File: src/rtl/nx_msg_distributor_pkg.sv
// Shared mesh definitions: direction encoding, source identifiers and a
// direction decode helper used by the message distributor.
package nx_msg_distributor_pkg;

    localparam int NUM_DIRS = 4;

    localparam logic [1:0] DIRX_N = 2'd0;
    localparam logic [1:0] DIRX_E = 2'd1;
    localparam logic [1:0] DIRX_S = 2'd2;
    localparam logic [1:0] DIRX_W = 2'd3;

    typedef enum logic [1:0] {
        NX_DIR_N = 2'd0,
        NX_DIR_E = 2'd1,
        NX_DIR_S = 2'd2,
        NX_DIR_W = 2'd3
    } nx_direction_t;

    // Round-robin priority pointer: which source wins a same-direction contention.
    typedef enum logic {
        SRC_BYPASS = 1'b0,
        SRC_EMIT   = 1'b1
    } nx_src_t;

    function automatic logic [3:0] dir_onehot(input logic [1:0] dir);
        logic [3:0] hot;
        case (dir)
            DIRX_N:  hot = 4'b0001;
            DIRX_E:  hot = 4'b0010;
            DIRX_S:  hot = 4'b0100;
            DIRX_W:  hot = 4'b1000;
            default: hot = 4'b0000;
        endcase
        return hot;
    endfunction

endpackage

File: src/rtl/nx_dist_slot.sv
// Single-entry registered output slot for one mesh direction.
// With NX_DISTRIB_STATS_EN defined it also keeps a saturating delivery counter.
module nx_dist_slot #(
    parameter int STREAM_WIDTH = 32
`ifdef NX_DISTRIB_STATS_EN
    , parameter int STATS_WIDTH = 16
`endif
) (
    input  logic                    clk_i,
    input  logic                    rst_i,
    input  logic                    push_i,
    input  logic [STREAM_WIDTH-1:0] data_i,
    input  logic                    ready_i,
    output logic                    valid_o,
    output logic [STREAM_WIDTH-1:0] data_o,
    output logic                    avail_o
`ifdef NX_DISTRIB_STATS_EN
    , output logic [STATS_WIDTH-1:0] stat_o
`endif
);

    // Slot can take a new message when empty or when draining this cycle.
    always_comb begin
        avail_o = !valid_o || ready_i;
    end

    // Holding register: refill wins over drain, data frozen while stalled.
    always_ff @(posedge clk_i) begin
        if (rst_i) begin
            valid_o <= 1'b0;
            data_o  <= {STREAM_WIDTH{1'b0}};
        end else if (push_i) begin
            valid_o <= 1'b1;
            data_o  <= data_i;
        end else if (ready_i) begin
            valid_o <= 1'b0;
        end else begin
            valid_o <= valid_o;
        end
    end

`ifdef NX_DISTRIB_STATS_EN
    // Delivery counter, sticks at all-ones once saturated.
    always_ff @(posedge clk_i) begin
        if (rst_i) begin
            stat_o <= {STATS_WIDTH{1'b0}};
        end else if (valid_o && ready_i && (stat_o != {STATS_WIDTH{1'b1}})) begin
            stat_o <= stat_o + STATS_WIDTH'(1);
        end else begin
            stat_o <= stat_o;
        end
    end
`endif

endmodule

File: src/rtl/nx_msg_distributor.sv
// Shares the four mesh output links between the bypass and emit streams with
// round-robin arbitration per direction. Optional stats: NX_DISTRIB_STATS_EN.
module nx_msg_distributor
    import nx_msg_distributor_pkg::*;
#(
    parameter int STREAM_WIDTH = 32
`ifdef NX_DISTRIB_STATS_EN
    , parameter int STATS_WIDTH = 16
`endif
) (
    input  logic                      clk_i,
    input  logic                      rst_i,
    input  logic [STREAM_WIDTH-1:0]   bypass_data_i,
    input  logic [1:0]                bypass_dir_i,
    input  logic                      bypass_valid_i,
    output logic                      bypass_ready_o,
    input  logic [STREAM_WIDTH-1:0]   emit_data_i,
    input  logic [1:0]                emit_dir_i,
    input  logic                      emit_valid_i,
    output logic                      emit_ready_o,
    output logic [4*STREAM_WIDTH-1:0] out_data_o,
    output logic [3:0]                out_valid_o,
    input  logic [3:0]                out_ready_i
`ifdef NX_DISTRIB_STATS_EN
    , output logic [4*STATS_WIDTH-1:0] stat_sent_o
`endif
);

    logic [3:0]              avail_s;
    logic [3:0]              bypass_req_s;
    logic [3:0]              emit_req_s;
    logic [3:0]              push_s;
    logic [STREAM_WIDTH-1:0] push_data_s [NUM_DIRS];
    logic                    same_dir_s;
    logic                    bypass_gnt_s;
    logic                    emit_gnt_s;
    nx_src_t                 prio_r;
    nx_src_t                 prio_next_s;

    // Request decode and grant; the pointer only matters when both target one slot.
    always_comb begin
        bypass_req_s = 4'b0000;
        emit_req_s   = 4'b0000;
        if (bypass_valid_i) begin
            bypass_req_s = dir_onehot(bypass_dir_i);
        end else begin
            bypass_req_s = 4'b0000;
        end
        if (emit_valid_i) begin
            emit_req_s = dir_onehot(emit_dir_i);
        end else begin
            emit_req_s = 4'b0000;
        end
        same_dir_s   = |(bypass_req_s & emit_req_s);
        bypass_gnt_s = (|(bypass_req_s & avail_s)) && (!same_dir_s || (prio_r == SRC_BYPASS));
        emit_gnt_s   = (|(emit_req_s & avail_s)) && (!same_dir_s || (prio_r == SRC_EMIT));
    end

    assign bypass_ready_o = bypass_gnt_s;
    assign emit_ready_o   = emit_gnt_s;

    // Route granted messages to their slots; grants never collide on one slot.
    always_comb begin
        push_s = 4'b0000;
        for (int d = 0; d < NUM_DIRS; d++) begin
            push_data_s[d] = emit_data_i;
            if (bypass_gnt_s && bypass_req_s[d]) begin
                push_s[d]      = 1'b1;
                push_data_s[d] = bypass_data_i;
            end else if (emit_gnt_s && emit_req_s[d]) begin
                push_s[d]      = 1'b1;
                push_data_s[d] = emit_data_i;
            end else begin
                push_s[d]      = 1'b0;
            end
        end
    end

    // Pointer next state: hand priority over once the favoured source is served.
    always_comb begin
        prio_next_s = prio_r;
        case (prio_r)
            SRC_BYPASS: begin
                if (bypass_gnt_s) begin
                    prio_next_s = SRC_EMIT;
                end else begin
                    prio_next_s = SRC_BYPASS;
                end
            end
            SRC_EMIT: begin
                if (emit_gnt_s) begin
                    prio_next_s = SRC_BYPASS;
                end else begin
                    prio_next_s = SRC_EMIT;
                end
            end
            default: prio_next_s = SRC_BYPASS;
        endcase
    end

    // Priority pointer register.
    always_ff @(posedge clk_i) begin
        if (rst_i) begin
            prio_r <= SRC_BYPASS;
        end else begin
            prio_r <= prio_next_s;
        end
    end

    for (genvar d = 0; d < NUM_DIRS; d++) begin : g_slot
        nx_dist_slot #(
            .STREAM_WIDTH (STREAM_WIDTH)
`ifdef NX_DISTRIB_STATS_EN
            , .STATS_WIDTH (STATS_WIDTH)
`endif
        ) u_slot (
            .clk_i   (clk_i),
            .rst_i   (rst_i),
            .push_i  (push_s[d]),
            .data_i  (push_data_s[d]),
            .ready_i (out_ready_i[d]),
            .valid_o (out_valid_o[d]),
            .data_o  (out_data_o[d*STREAM_WIDTH +: STREAM_WIDTH]),
            .avail_o (avail_s[d])
`ifdef NX_DISTRIB_STATS_EN
            , .stat_o (stat_sent_o[d*STATS_WIDTH +: STATS_WIDTH])
`endif
        );
    end

endmodule

File: config.mk
export PLATFORM = asap7
export DESIGN_NAME = nx_msg_distributor
export DESIGN_NICKNAME = d
export VERILOG_FILES = /design/src/rtl/nx_msg_distributor_pkg.sv /design/src/rtl/nx_dist_slot.sv /design/src/rtl/nx_msg_distributor.sv
export SDC_FILE = /design/constraint.sdc
export NUM_CORES = 1
export LEC_CHECK = 0
export BUFFER_PORTS_ARGS = -buffer_cell BUFx2_ASAP7_75t_R
export CORE_ASPECT_RATIO = 2
export CORE_MARGIN = 2.5
export CORE_UTILIZATION = 40
export CORNER = TC
export CTS_CLUSTER_DIAMETER = 25
export DETAILED_ROUTE_END_ITERATION = 7
export GPL_TIMING_DRIVEN = 0
export PLACE_DENSITY = 0.64
export SETUP_SLACK_MARGIN = 2.0
export SLEW_MARGIN = 15
export SYNTH_ARGS = -nofsm -noshare
export SYNTH_HDL_FRONTEND = slang
export SYNTH_SLANG_ARGS = --single-unit
File: constraint.sdc
# times in ps, capacitances in fF
create_clock -name clk_i -period 970 [get_ports clk_i]
set_input_delay 194 -clock clk_i [delete_from_list [all_inputs] [get_ports clk_i]]
set_output_delay 194 -clock clk_i [all_outputs]
set_load 1 [all_outputs]
# == Word level (Yosys, flattened, before mapping) ==
# Cells that the tools add are included.
# classes
muxes,27
n_eq_ne,6
reduce_logical,30
n_bitwise,4
# op_table
op,n
32-bit 2-to-1 mux,4
4-bit one-hot mux with 4 select lines,2
1-bit 2-to-1 mux,18
4-bit bitwise AND,3
4-bit OR reduction,3
1-bit logical AND,10
"2-bit == test, second input constant",4
4-bit 2-to-1 mux,2
2-bit nonzero test,4
1-bit logical OR,6
1-bit zero test,5
"2-bit by 1-bit == test with 1-bit output, second input constant",2
2-bit zero test,2
1-bit one-hot mux with 2 select lines,1
1-bit inverter,1
# totals
wordCells,76
out_inout_bits,134
inputBits,76
regBits,133

# == Depth between registers and ports, before layout ==
# logic_depth
ltp_word,12
ltp_mapped,9
mapped_depth_nobuf,5

# == Modules after synthesis ==
# From an unflattened synthesis, not the netlist that was laid out.
# hier_totals
cells_unflattened,1048
hier_area_um2,122.822
# by_module_without_submodules
module,cells_each,seq_area_each_um2,instances,area_per_inst_um2
nx_dist_slot,177,9.623,4,22.220
nx_msg_distributor,340,0.292,1,33.942

# == Least setup slack after synthesis ==
# Ideal clock, no wire load.
# synth_path
path_type,input to output
startpoint,input emit_dir_i[0]
endpoint,output emit_ready_o
n_path_buf,4
slack_ps,360.5
path_stages,8
t_required_ps,776.0
arrival_time_ps,415.5
path_cell_list,BUFx4f -> AND3x2 -> AND2x2 -> OR4x1 -> BUFx3 -> BUFx2 -> BUFx3 -> AND2x2
# synth_via
elab_chain_len,8
word_cells_on_any_way,13
cone_classes,3 x eq/ne; 2 x mux; 2 x bitwise; 6 x reduce/logical
# synth_rtl
item,line_no,source
start: declaration,nx_msg_distributor.sv:18,"input logic [1:0] emit_dir_i,"
2-bit == test (tied with other cells),nx_msg_distributor_pkg.sv:27,case (dir)
4-bit one-hot mux with 4 select lines *,nx_msg_distributor_pkg.sv:27,
4-bit 2-to-1 mux *,nx_msg_distributor.sv:49,if (emit_valid_i) begin
4-bit bitwise AND,nx_msg_distributor.sv:54,same_dir_s = |(bypass_req_s & emit_req_s);
4-bit OR reduction,nx_msg_distributor.sv:54,
1-bit zero test,nx_msg_distributor.sv:56,emit_gnt_s = (|(emit_req_s & avail_s)) && (!same_dir_s || (prio_r == SRC_EMIT));
1-bit logical OR,nx_msg_distributor.sv:56,
1-bit logical AND *,nx_msg_distributor.sv:56,
end: declaration,nx_msg_distributor.sv:20,"output logic emit_ready_o,"
# Every way passes the cells marked *; elsewhere a longest branch is shown, timed or not.

# == Worst setup path after layout ==
# Same ends and word-level chain as after synthesis.

==> metrics.txt <==
critical path's largest stage delay 41 ps; Period minus WS final 666 ps; PD cells 3400 mW/mm²; Slew Viols, Final 0; # Post-CTS Setup Buffers 0; Ant. Diodes 0; setup slack, reg-to-reg 634 ps; first-pass GRT wire length 5600 µm; period utilization 68.7%; synth unique cells 28; vias in the first global route 9106; Die Y 29.9 µm; ranking of synthesized cells by area DFFHQNx1, OA31x2, AOI211x1; hpwl dp 3350 µm; Worst-Skew Late Latency 79 ps; top-count cell post-synth INVx1; Vias/cell 7.25; pin count of the biggest net entering global routing 17; critical path's slowest cell OR4x1; H-tree depth 4; WP data required 776 ps; Comb power frac 17.9%; Clock Sinks 133; Max Freq 1500 MHz; CTS root buffer BUFx8; routed vias 9592; clk slew on worst S/H paths 13 ps; DR DRC count 0; Iter 0 DRT Violations 173; fraction of layout cells with a size suffix above 1 48.3%; # hold bufs at CTS 0; synthesis-stage register bit count 133; Syn Inst Count 904; final net count 1204; sequential power share 35.0%; Worst Skew 5.94 ps; full die area 522 µm²; post-synthesis area per instance 0.137 µm²; Final ANT Viol Nets 0; status complete, no violations; Psw 0.141 mW; Worst Path Max Fanout 10; pre-CTS WS 306 ps; Routed WL 3930 µm; Die Wd 17.4 µm; DRT Pass-1 Iters 4; Final setup viols 0; slew margin rel. 66.9%; total number of yosys warnings 1; clock group share of total power 47.1%; overflow left after global routing 0; wire length per cell 2.97 µm; P_int 0.375 mW; top-area cell type share of the netlist area 31.3%; Clock Path Buffers 2; Site Rows 91; PortBufs 205; Arr. time, crit path 472 ps; Slew @ Worst Pin 106 ps; area grow syn2layout 22.7%; Fill cells 1630; area leader, netlist DFFHQNx1; post-cts resize count 0; Post-synth ARST share 0%; TNS Setup 0 ps; Top Ports 210; Post-synth top cells INVx1, DFFHQNx1, OA31x2, BUFx2; syn_nets 980; RSZ-0062 raised after global routing false; Startpoint Class primary input; Worst Setup End Kind primary output; GRT Overall Usage 8.89%; sequential-to-total area share from yosys stat 31.3%; synthesized area 124 µm²; Worst IR Drop VDD 1.28 mV; Sw Ratio 27.3%; starting density of the core 40.8%; Hold WC Path Type reg2reg; worst-path cell chain BUFx4f > AND3x2 > AND2x2 > OR4x1 > BUFx3 > BUFx2 > BUFx3 > AND2x2 > BUFx2; static leakage 133 nW; endpoints failing hold 0; max cap viols 0; crit path kind in2out; CTS tree built; final worst slack 304 ps; CTS Buf Count 17; Final GP Congestion 0.608; Main synth FF type DFFHQNx1; core area 304 µm²
state kept, by name, indices dropped and copies added, names as in the netlist:
name / flops
g_slot.u_slot.data_o: 128
g_slot.u_slot.valid_o: 4
prio_r: 1
power by group through the flow:
stage | registers, mW | clock network [mW] | logic (mW)
after detailed placement | 0.185 | 0 | 0.0927
after global routing | 0.181 | 0.250 | 0.0970
after CTS | 0.181 | 0.245 | 0.0931
after floorplan | 0.185 | 0 | 0.0626
after global placement | 0.185 | 0 | 0.0923
final | 0.181 | 0.243 | 0.0927
layout make-up:
type | instances | area, µm² | share of cell area (%)
Buffer | 105 | 8.31 | 5.46
Multi-Input combinational cell | 463 | 68.0 | 44.7
Clock buffer | 22 | 6.94 | 4.56
Clock inverter | 10 | 0.948 | 0.623
Timing Repair Buffer | 205 | 14.9 | 9.83
Sequential cell | 133 | 38.8 | 25.5
Tap cell | 182 | 5.31 | 3.49
Inverter | 203 | 8.88 | 5.84
cells by family after synthesis:
kind of cell / share of synthesized area, %
buffers and inverters: 13.9
and+or+nand+nor: 9.19
xor gates and xnor gates: 0.541
DFF: 31.3
AOI/OAI and AO/OA: 45.1
worst max-delay path, delay by kind of cell:
kind | cells | cell delay, ps
and+or+nand+nor | 4 | 130
buffers and inverters | 5 | 141
routing by layer:
layer / up-vias / track usage [%] / wire length, µm
M6: 0 / 0 / 0
M5: 4 / 4.19 / 251
M4: 126 / 5.64 / 571
M3: 618 / 17.8 / 1860
M2: 5152 / 15.9 / 1250
M7: - / 0 / 0
M1: 3692 / - / -
metrics by stage:
stage                     util (%)  hold slack (ps)  cells  power, mW  instance area, µm²
final                         50.1             58.0   1323      0.517                 152
after global routing          50.1             59.6   1323      0.528                 152
after CTS                     50.1             59.0   1323      0.519                 152
after detailed placement      47.5             57.9   1291      0.278                 144
after global placement        47.5             58.5   1291      0.277                 144
after floorplan                  -             56.5    904      0.247                 124
cells in the final DEF, fill, tap and decap left out, types with 4 or more instances in the layout:
master and count:
AOI21x1 15, AND4x1 68, BUFx3 9, OA21x2 68, NOR2x1 8, AO32x1 54, AO21x1 11, AOI211x1 54
OA31x2 128, BUFx6f 6, AND3x1 14, NAND2x1 4, DFFHQNx1 133, BUFx16f 16, BUFx2 293, OR2x2 4
OR4x1 8, INVx1 203, INVx3 4, AOI221x1 10
worst paths after layout:
check                                   start                     endpoint  depth (start not counted)
hold reg to reg   g_slot[2].u_slot.data_o[16]  g_slot[2].u_slot.data_o[16]                          1
setup reg to reg                       prio_r  g_slot[1].u_slot.data_o[17]                          7
hold / removal    g_slot[2].u_slot.data_o[16]  g_slot[2].u_slot.data_o[16]                          1
setup / recovery                emit_dir_i[0]                 emit_ready_o                          9
(Power assumes the default switching activity.)
